<file path="config.mk">
export PLATFORM = ihp-sg13g2
export DESIGN_NAME = serial_adder_unit
export DESIGN_NICKNAME = d
export VERILOG_FILES = /design/src/rtl/serial_adder_unit.sv
export SDC_FILE = /design/constraint.sdc
export NUM_CORES = 1
export LEC_CHECK = 0
export ABC_CLOCK_PERIOD_IN_PS = 1000
export BUFFER_PORTS_ARGS = -buffer_cell sg13g2_buf_2
export CAP_MARGIN = 20
export CELL_PAD_IN_SITES_DETAIL_PLACEMENT = 1
export CELL_PAD_IN_SITES_GLOBAL_PLACEMENT = 1
export CORE_MARGIN = 30
export CORE_UTILIZATION = 40
export DETAILED_ROUTE_END_ITERATION = 7
export PLACE_DENSITY_LB_ADDON = 0.1
export SYNTH_ARGS = -nofsm -noshare
export SYNTH_HDL_FRONTEND = slang
export SYNTH_SLANG_ARGS = --single-unit
</file>
<file path="constraint.sdc">
create_clock -name CLK -period 1 [get_ports CLK]
set_clock_uncertainty 0.1 [all_clocks]
set_input_delay 0.1 -clock CLK [delete_from_list [all_inputs] [get_ports CLK]]
set_output_delay 0.1 -clock CLK [all_outputs]
set_load 0.02 [all_outputs]
</file>
<file path="src/rtl/serial_adder_unit.sv">
// Bit-serial adder/subtractor: consumes two LSB-first operand streams and
// presents a parallel WIDTH-bit result with carry-out and overflow.
module serial_adder_unit #(
    parameter int unsigned WIDTH = 8,
    parameter int unsigned CW    = 4
) (
    input  logic             CLK,
    input  logic             R,
    input  logic             Start,
    input  logic             Sub,
    input  logic             A_in,
    input  logic             B_in,
    output logic             Busy,
    output logic             Done,
    output logic [WIDTH-1:0] Sum,
    output logic             Cout,
    output logic             Ovf
);

    typedef enum logic [1:0] {
        IDLE = 2'd0,
        RUN  = 2'd1,
        DONE = 2'd2
    } state_t;

    state_t           state_q, state_d;
    logic [CW-1:0]    cnt_q;
    logic             carry_q;
    logic             sub_q;
    logic [WIDTH-1:0] shreg_q;

    logic             load;
    logic             last;
    logic             b_eff;
    logic             s_bit;
    logic             carry_d;
    logic [WIDTH-1:0] shreg_d;

    // State register
    always_ff @(posedge CLK or negedge R) begin
        if (!R) begin
            state_q <= IDLE;
        end else begin
            state_q <= state_d;
        end
    end

    // Next-state decode and one-bit full adder
    always_comb begin
        state_d = state_q;
        load    = 1'b0;
        last    = 1'b0;
        b_eff   = B_in ^ sub_q;
        s_bit   = A_in ^ b_eff ^ carry_q;
        carry_d = (A_in & b_eff) | (A_in & carry_q) | (b_eff & carry_q);
        shreg_d = {s_bit, shreg_q[WIDTH-1:1]};
        unique case (state_q)
            IDLE: begin
                if (Start) begin
                    state_d = RUN;
                    load    = 1'b1;
                end
            end
            RUN: begin
                if (cnt_q == CW'(WIDTH - 1)) begin
                    state_d = DONE;
                    last    = 1'b1;
                end
            end
            DONE: begin
                if (Start) begin
                    state_d = RUN;
                    load    = 1'b1;
                end else begin
                    state_d = IDLE;
                end
            end
            default: state_d = IDLE;
        endcase
    end

    // Serial datapath and registered outputs; carry_q is the carry into the
    // MSB on the final bit, so overflow needs no separate capture register.
    always_ff @(posedge CLK or negedge R) begin
        if (!R) begin
            cnt_q   <= '0;
            carry_q <= 1'b0;
            sub_q   <= 1'b0;
            shreg_q <= '0;
            Busy    <= 1'b0;
            Done    <= 1'b0;
            Sum     <= '0;
            Cout    <= 1'b0;
            Ovf     <= 1'b0;
        end else begin
            Busy <= (state_d == RUN);
            Done <= (state_d == DONE);
            if (load) begin
                cnt_q   <= '0;
                sub_q   <= Sub;
                carry_q <= Sub;
                shreg_q <= '0;
            end else if (state_q == RUN) begin
                cnt_q   <= cnt_q + CW'(1);
                carry_q <= carry_d;
                shreg_q <= shreg_d;
                if (last) begin
                    Sum  <= shreg_d;
                    Cout <= carry_d;
                    Ovf  <= carry_q ^ carry_d;
                end
            end
        end
    end

endmodule
</file>
==> impl_metrics.tcl, run 1 <==
set metrics [dict create \
    worst_slew_pin_slew_ps 231.0 \
    max_cap_viol_count 0 \
    power.leakage_nw 149.7 \
    synth_seq_area_share_pct 64.85 \
    ys_warn_count 1 \
    clock.fmax_mhz 1017 \
    fin_crit_sh_pct 98.31 \
    min_path_type "input pin to flop" \
    drive_gt1_share_pct 31.20 \
    nets 130 \
    dpl.cell_count 113 \
    insertion_delay_ps 200 \
    drv_fanout 0 \
    synthMostInstantiatedCell "dfrbpq_1" \
    setup_violations 0 \
    synth_cells 85 \
    status "finished, final reports clean" \
    fin_util_pct 48.51 \
    netSwitchingPower_mw 0.8751 \
    synth_area_leaders "dfrbpq_1 (65%), mux2_1 (4.8%), a22oi_1 (4.6%), mux2_2 (4.2%), xor2_1 (3.1%)" \
    cts_max_path_buffers 2 \
    fin_setup_tns_ps 0 \
    slew_violations 0 \
    ant_nets 0 \
    final_cells 125 \
    diodes 0 \
    crit_path_end_kind "flop" \
    dieWidth_microns 128.7 \
    via_per_inst 5.688 \
    cts_tree "built" \
    synth_top_area_cell "dfrbpq_1" \
    synth_cell_types 18 \
    max_slew_margin_pct 90.79 \
    grt_max_degree 9 \
    cp.required_ps 990 \
    finalPower_mw 3.373 \
    regArea_sq_um 1232 \
    die_area_sq_um 16570 \
    routabilityCongestion 0.4807 \
    multi_input_area_sq_um 607.8 \
    grtUsageTotal_pct 2.911 \
    ys_ff_latch 25 \
    drt-total-wl_microns 3244 \
    synth_commonest_cells "dfrbpq_1 (25), a22oi_1 (8), nor2_1 (7), inv_1 (6), mux2_1 (5)" \
    core-area_sq_um 4638 \
    well_tap_count 0 \
    grt_pass1_vias 804 \
    p_sw_share_pct 25.94 \
    critPathMaxFanout 6 \
    fp.dieH_microns 128.7 \
    hp-start "Start" \
    p_seq_share_pct 61.5 \
    start_util_pct 40.73 \
    dr.pass1.iters 4 \
    hold_ws_ps 56.00 \
    path_clk_slew_ps 80 \
    wire_per_inst_microns 25.95 \
    routed-via-count 711 \
    drt_iter0_drc 28 \
    rows 18 \
    syn-num-nets 91 \
    cp-start-kind "flop" \
    crit_start "Done" \
    htree_levels 2 \
    period_minus_slack_ps 983.1 \
    area_growth_pct 19.12 \
    io_pins 18 \
    cts_root_buffer "buf_2" \
    drc 0 \
    power.density_nw_per_um2 1499 \
    numCtsBuffers 5 \
    fill_cells 306 \
    hpwl_microns 2511 \
    grt-ovfl-total 0 \
    r2r_start "Done" \
    path_class "flop to flop" \
    avgSynthCellArea_sq_um 22.22 \
    arrival_ps 970 \
    comb_power_share_pct 29.0 \
    final-hold-violation-count 0 \
    p_int_mw 2.498 \
    antenna_found_initial 0 \
    pwr-share-clk_pct 9.5 \
    vdd_drop_max_mv 5.048 \
    rsz0062_at_grt "true" \
    cts_sinks 25 \
    io_buffers 17 \
    synth_flop_cell "dfrbpq_1" \
    grt_pass1_wl_microns 5068 \
    synth_area_sq_um 1889 \
    yosysTopAreaCellShare_pct 64.85 \
]
-- per-layer routing --
| metal | GRT usage, % | up-vias | wire length (microns) |
|---|---|---|---|
| Metal5 | 0 | - | 0 |
| Metal4 | 0 | 0 | 30 |
| Metal3 | 4.922 | 2 | 1424 |
| Metal2 | 6.945 | 324 | 1789 |
| Metal1 | - | 385 | - |
-- kinds of logic (layout without fill, tap and decap cells) --
| logic type | count (synthesis) | count (layout) | synth area share (%) |
|---|---|---|---|
| DFF | 25 | 25 | 64.85 |
| and+or+nand+nor | 22 | 22 | 10.09 |
| AOI/OAI and AO/OA | 15 | 15 | 7.958 |
| muxes | 9 | 9 | 9.031 |
| buffers and inverters | 8 | 48 | 3.459 |
| xor gates and xnor gates | 6 | 6 | 4.612 |
-- worst max-delay path, stage by stage, from the launching register on --
cell	delay [ps]
dfrbpq_2	210
nand2b_2	120
nor3_2	130
buf_4	150
mux2_1	160
-- final timing paths --
| kind | endpoint | slack [ps] | depth (start not counted) |
|---|---|---|---|
| setup / recovery | Sum[4] | 20 | 4 |
| hold / removal | cnt_q[2] | 60 | 3 |
| setup reg to reg | Sum[4] | 20 | 4 |
| hold reg to reg | Ovf | 220 | 2 |
| max in group asynchronous | Sum[1] | 150 | 3 |
| min in group asynchronous | Sum[7] | 340 | 2 |
-- power by group through the flow --
stage                     Clock [mW]  Sequential [mW]  Combinational (mW)
after floorplan                    0             2.17               0.520
after global placement             0             2.09               0.950
after detailed placement           0             2.10               0.971
after CTS                      0.333             2.07               0.993
after global routing           0.366             2.11                1.10
final                          0.321             2.07               0.978
-- placed cells by master (no fill, tap or decap) --
master / instances
buf_2: 25
nand2_1: 4
nor2b_1: 2
dlygate4sd3_1: 2
a22oi_1: 8
nor3_2: 1
xnor2_1: 2
mux2_1: 5
inv_1: 9
nand3_1: 2
nand2b_2: 1
buf_4: 2
buf_1: 10
o21ai_1: 4
a21oi_1: 3
dfrbpq_2: 4
dfrbpq_1: 21
nor2b_2: 2
mux2_2: 4
nand2b_1: 3
xor2_1: 4
nor2_1: 7
-- area by class of cell --
cell class / count / area share (%)
timing repair buffer: 34 / 14.03
sequential: 25 / 54.76
clock buffer: 5 / 2.016
multi-input combinational: 52 / 27.02
inverter: 6 / 1.452
clock inverter: 3 / 0.7258
-- sequential cells by signal, summed over array words and instances (netlist names) --
name	flops
sub_q	1
Busy	1
Sum	8
Done	1
shreg_q	7
Cout	1
cnt_q	4
Ovf	1
carry_q	1
-- through the flow --
stage	cell area [sq um]	worst slack, ps
3_5_place_dp	2117	-4.361
4_1_cts	2223	-2.088
2_1_floorplan	1892	-66.06
5_1_grt	2250	-48.87
6_report	2250	16.88
3_3_place_gp	2117	8.898
-- timing repair --
action | in CTS | in global routing
hold buffers | 2 | 0
setup buffers | 0 | 2
resized for setup | 4 | 4
endpoints found under the setup margin | 13 | 19
hold endpoints to repair | 3 | 0
No activity file was read; power rests on OpenSTA's default activity.
==> run 2, diff against run 1 <==
Settings changed: ABC_AREA from default to 1, CORE_UTILIZATION 40 to 39.
==> run 2 against run 1 <==
Effect of this change:
- die area grew 3.3%
- clock-buffer cell count did not move
- routed wire length is 4.7% higher
- hold slack got worse by 21 ps
- sequential power rose by 2%
- combinational power grew 15%
- register-to-register slack gained 20 ps
- area after synthesis grew 3.6%
- critical path type unchanged
- critical endpoint is now cnt_q[3]
==> impl_metrics.tcl, run 2 <==
set metrics [dict create \
    drt-total-wl_microns 3398 \
    ant_nets 0 \
    top_regs "Sum x8, shreg_q x7, cnt_q x4" \
    slowest_delay_ps 200 \
    cts_max_path_buffers 2 \
    max_slew_margin_pct 93.38 \
    regMostFlops "Sum" \
    nets 159 \
    largest_register_ffs 8 \
    grt-ovfl-total 0 \
    yosysTopAreaCellShare_pct 62.62 \
    critical_path.top_delay_family "simple AND/OR/NAND/NOR gates" \
    area_growth_pct 21.34 \
    synth_flop_cell "dfrbpq_1" \
    cts_root_buffer "buf_4" \
    crit_path_frequent_cell "o21ai_1" \
    crit_slowest_cell "dfrbpq_2" \
    slew_violations 0 \
    grt_pass1_vias 918 \
    synth_area_leaders "dfrbpq_1 (63%), nand2_1 (8.9%), a21oi_1 (4.6%), o21ai_1 (4.6%), inv_1 (4.5%)" \
    critPathMaxFanout 4 \
    synth_commonest_cells "dfrbpq_1 (25), nand2_1 (24), inv_1 (16), a21oi_1 (10), o21ai_1 (10)" \
    cts_tree "built" \
    period_minus_slack_ps 965.4 \
    avgSynthCellArea_sq_um 17.46 \
    arrival_ps 940 \
    synth_area_sq_um 1956 \
    path_class "flop to flop" \
    grtUsageTotal_pct 2.871 \
    well_tap_count 0 \
    fp.dieH_microns 130.8 \
    cts_sinks 25 \
    routabilityCongestion 0.4870 \
    synth_cells 112 \
    crit_path_end_kind "flop" \
    synth_seq_area_share_pct 62.62 \
    dpl.cell_count 144 \
    fin_crit_sh_pct 96.54 \
    cp-start-kind "flop" \
    core-area_sq_um 4801 \
    crit_chain "nor2b_2 > buf_2 > nand2b_1 > o21ai_1 > o21ai_1" \
    start_util_pct 40.74 \
    diodes 0 \
    via_per_inst 5.149 \
    most-common-layout-cells "buf_2 (23), dfrbpq_1 (22), nand2_1 (20)" \
    synth_top_area_cell "dfrbpq_1" \
    power.leakage_nw 148.6 \
    grt_pass1_wl_microns 5414 \
    worst-r2r-cell-count 5 \
    ys_ff_latch 25 \
    insertion_delay_ps 190 \
    final_cells 154 \
    finalPower_mw 3.645 \
    wire_per_inst_microns 22.06 \
    final-hold-violation-count 0 \
    io_buffers 17 \
    min_path_type "input pin to asynchronous set/reset pin" \
    drv_fanout 0 \
    numCtsBuffers 5 \
    worst_slew_pin_slew_ps 166.1 \
    power.density_nw_per_um2 1536 \
    io_pins 18 \
    drc 0 \
    drive_gt1_share_pct 28.57 \
    antenna_found_initial 0 \
    worst-path-stages 5 \
    vdd_drop_max_mv 12.58 \
    clock.fmax_mhz 1036 \
    status "finished, final reports clean" \
    max_cap_viol_count 0 \
    routed-via-count 793 \
    synthMostInstantiatedCell "dfrbpq_1" \
    htree_levels 2 \
    hold_ws_ps 34.57 \
    die_area_sq_um 17110 \
    dieWidth_microns 130.8 \
    final_common_cell "buf_2" \
    ys_warn_count 1 \
    syn-num-nets 118 \
    cp.required_ps 980 \
    path_clk_slew_ps 50 \
    hpwl_microns 2710 \
    drt_iter0_drc 15 \
    synth_cell_types 20 \
    grt_max_degree 9 \
    setup_violations 0 \
    rows 18 \
    cp_num_buf_inv 1 \
    dr.pass1.iters 3 \
]
-- run 2: changes by cell type after synthesis, sizes merged, moves of 6 or more --
cell and change:
a21oi +8, a22oi -7, inv +11, mux2 -7
nand2 +21, o21ai +6
-- run 2: worst reg2reg max path, stage by stage, from the launching register on --
cell and delay, ps:
dfrbpq_2 200, nor2b_2 150, buf_2 120, nand2b_1 70, o21ai_1 140, o21ai_1 70
-- run 2: timing repair --
action | in CTS | in global routing
endpoints found under the hold margin | 1 | 0
resized for setup | 0 | 10
endpoints found under the setup margin | 0 | 14
hold buffers | 1 | 0
setup buffers | 0 | 1
-- run 2: final cells by class --
cell class	count	area, sq um
Fill cell	337	2428
Sequential cell	25	1230
Multi-Input combinational cell	69	627.8
Timing Repair Buffer	35	328.4
Inverter	17	97.98
Clock buffer	5	72.58
Clock inverter	3	16.33
-- run 2: kinds of logic after synthesis --
| kind of cell | synth area share (%) |
|---|---|
| AO/OA/AOI/OAI | 10.57 |
| XOR/XNOR | 0.7421 |
| buffers and inverters | 6.215 |
| flip-flops | 62.62 |
| multiplexers | 1.855 |
| AND/OR/NAND/NOR | 18.00 |
-- run 2: final timing paths --
check	from	end	slack, ps
worst max register to register	Busy	cnt_q[3]	30
max in group asynchronous	R	Ovf	560
worst max-delay path	Busy	cnt_q[3]	30
worst min-delay path	R	shreg_q[7]	30
min in group CLK	A_in	shreg_q[7]	80
worst min register to register	shreg_q[4]	shreg_q[4]	190
-- run 2: report_power, final --
part	switching, mW	internal (mW)
clock	0.215	0.194
sequential	0.145	1.97
combinational	0.650	0.473
-- run 2: stage by stage --
step | utilization (%) | setup slack, ps | setup TNS (ps) | cell area (sq um)
2_1_floorplan | - | -31.58 | -118.1 | 1958
3_5_place_dp | 46.45 | 26.44 | 0 | 2230
5_1_grt | 49.43 | -2.822 | -2.822 | 2373
6_report | 49.43 | 34.59 | 0 | 2373
3_3_place_gp | 46.45 | 57.08 | 0 | 2230
4_1_cts | 48.64 | 3.360 | 0 | 2335
-- run 2: per-layer routing --
metal   wire (microns)  global-route usage, %
Metal5               0                      0
Metal4               0                      0
Metal3            1553                  5.016
Metal2            1845                  6.633
==> run 3, diff against run 2 <==
Settings changed: ABC_AREA 1 to 0, CELL_PAD_IN_SITES_DETAIL_PLACEMENT 1 to default, CELL_PAD_IN_SITES_GLOBAL_PLACEMENT 1 to default, CORE_UTILIZATION 39 to 40, PLACE_DENSITY_LB_ADDON 0.1 to default.
==> run 3 against run 2 <==
Effect of this change:
- the run now ends with negative setup slack unresolved
- utilization shrank 0.18 points
- register-to-register slack lost 50 ps
- critical path type unchanged
- clock power shrank 22%
- critical path depth shrank 1
- die area shrank 3.2%
- final area shrank 3.7%
- worst setup slack lost 47 ps
- sequential cell count is the same
- maximum frequency shrank 4.7%
- non-clock buffer count grew 2
- global-route usage shrank 0.17 points
- routed wire length shrank 9.0%
==> impl_metrics.tcl, run 3 (synthesis gave the netlist of run 1 again) <==
set metrics [dict create \
    core-area_sq_um 4638 \
    slew_violations 0 \
    vdd_drop_max_mv 7.630 \
    final.setup.worst_slack_ps -12.65 \
    most-common-layout-cells "buf_2 (25), dfrbpq_1 (23), buf_1 (14)" \
    period_minus_slack_ps 1013 \
    nets 133 \
    min_path_type "input pin to asynchronous set/reset pin" \
    power.density_nw_per_um2 1485 \
    max_cap_viol_count 0 \
    crit_path_end_kind "flop" \
    wirelength_metal2_microns 1749 \
    hpwl_microns 2315 \
    design_area_sq_um 2284 \
    grt-ovfl-total 0 \
    via_per_inst 5.406 \
    worst_slew_pin_slew_ps 240.8 \
    drv_fanout 0 \
    routabilityCongestion 0.4635 \
    well_tap_count 0 \
    cp-start-kind "flop" \
    wire_per_inst_microns 24.15 \
    status "complete, but fails checks" \
    rows 18 \
    cts_root_buffer "buf_2" \
    start_util_pct 40.73 \
    grtUsageTotal_pct 2.706 \
    critPathMaxFanout 5 \
    dr_wl_metal3_microns 1341 \
    top_regs "Sum x8, shreg_q x7, cnt_q x4" \
    fin_crit_sh_pct 101.3 \
    r2r_start "Done" \
    cts_sinks 25 \
    cts_max_path_buffers 2 \
    cts_tree "built" \
    fp.dieH_microns 128.7 \
    regMostFlops "Sum" \
    cp.required_ps 990 \
    arrival_ps 1000 \
    antenna_found_initial 0 \
    drive_gt1_share_pct 29.69 \
    drt_iter0_drc 16 \
    io_buffers 17 \
    area_growth_pct 20.94 \
    largest_register_ffs 8 \
    dieWidth_microns 128.7 \
    htree_levels 2 \
    wl_metal4_microns 0 \
    dr.pass1.iters 3 \
    numCtsBuffers 5 \
    diodes 0 \
    drc 0 \
    max_slew_margin_pct 90.39 \
    final-hold-violation-count 0 \
    die_area_sq_um 16570 \
    setup_violations 1 \
    worst-r2r-cell-count 4 \
    placed_area_sq_um 2152 \
    crit_slowest_cell "dfrbpq_2" \
    ant_nets 0 \
    routed-via-count 692 \
    grt_pass1_wl_microns 4788 \
    grt_pass1_vias 771 \
    violations "negative setup slack" \
    drt-total-wl_microns 3091 \
    ff2ff_setup_slack_ps -10 \
    rsz0062_at_grt "true" \
    r2r-end "Cout" \
    final_common_cell "buf_2" \
    path_class "flop to flop" \
    fin_util_pct 49.26 \
    grt_max_degree 9 \
    dp_slack_ps 8.371 \
    io_pins 18 \
    slowest_delay_ps 200 \
    path_clk_slew_ps 80 \
    clock.fmax_mhz 987.5 \
    crit_chain "nand2b_2 > nor3_2 > buf_2 > mux2_2" \
    power.leakage_nw 159.6 \
    insertion_delay_ps 200 \
]
## run 3: changes by cell type in the layout (fill, tap and decap cells not counted), moves of 6 or more
cell,change
inv_1,-10
o21ai_1,-6
buf_4,-6
a22oi_1,+7
nand2_1,-16
a21oi_1,-9
## run 3: how the worst max path moves through the flow
stage                  end     start  depth (start not counted)
floorplan           Sum[3]      Done                          4
global route          Cout      Done                          4
global placement      Cout      Done                          4
finish                Cout      Done                          4
detailed placement    Cout      Done                          4
CTS                   Cout  cnt_q[1]                          4
## run 3: cell type report
cell class	instances	area, sq um
clock buffer	5	45.36
clock inverter	3	16.33
fill	269	2353
multi-input combinational	52	615.1
timing repair buffer	37	346.6
sequential	25	1228
inverter	6	32.66
## run 3: layer usage
layer	up-vias	GRT usage [%]	share of wire, %
Metal1	391	-	-
Metal2	301	6.745	57
Metal3	0	4.351	43
Metal4	0	0	0
Metal5	-	0	0
## run 3: where the power goes
part	total (mW)	internal [mW]	switching (mW)
Combinational	1.02	0.505	0.514
Clock	0.318	0.110	0.209
Sequential	2.06	1.91	0.149
## run 3: repair_timing
action | in CTS | in global routing
resized for setup | 0 | 4
hold buffers | 1 | 0
cloned | 0 | 0
hold endpoints to repair | 1 | 0
setup buffers | 4 | 2
setup endpoints to repair | 4 | 14
pin swaps | 2 | 1
## run 3: critical path, delay by kind of cell (launching register included)
| family | cells | cell delay [ps] |
|---|---|---|
| and+or+nand+nor | 2 | 270 |
| DFF | 1 | 200 |
| muxes | 1 | 180 |
| buffers and inverters | 1 | 140 |
## run 3: metrics by stage
stage | std cells | power [mW] | hold WS (ps) | TNS (ps)
finish | 128 | 3.393 | 31.58 | -12.65
global route | 128 | 3.579 | 22.81 | -521.7
CTS | 127 | 3.408 | 27.91 | -15.47
detailed placement | 114 | 3.080 | 199.8 | 0
global placement | 114 | 3.053 | 196.3 | 0
floorplan | 85 | 2.689 | 97.01 | -271.6
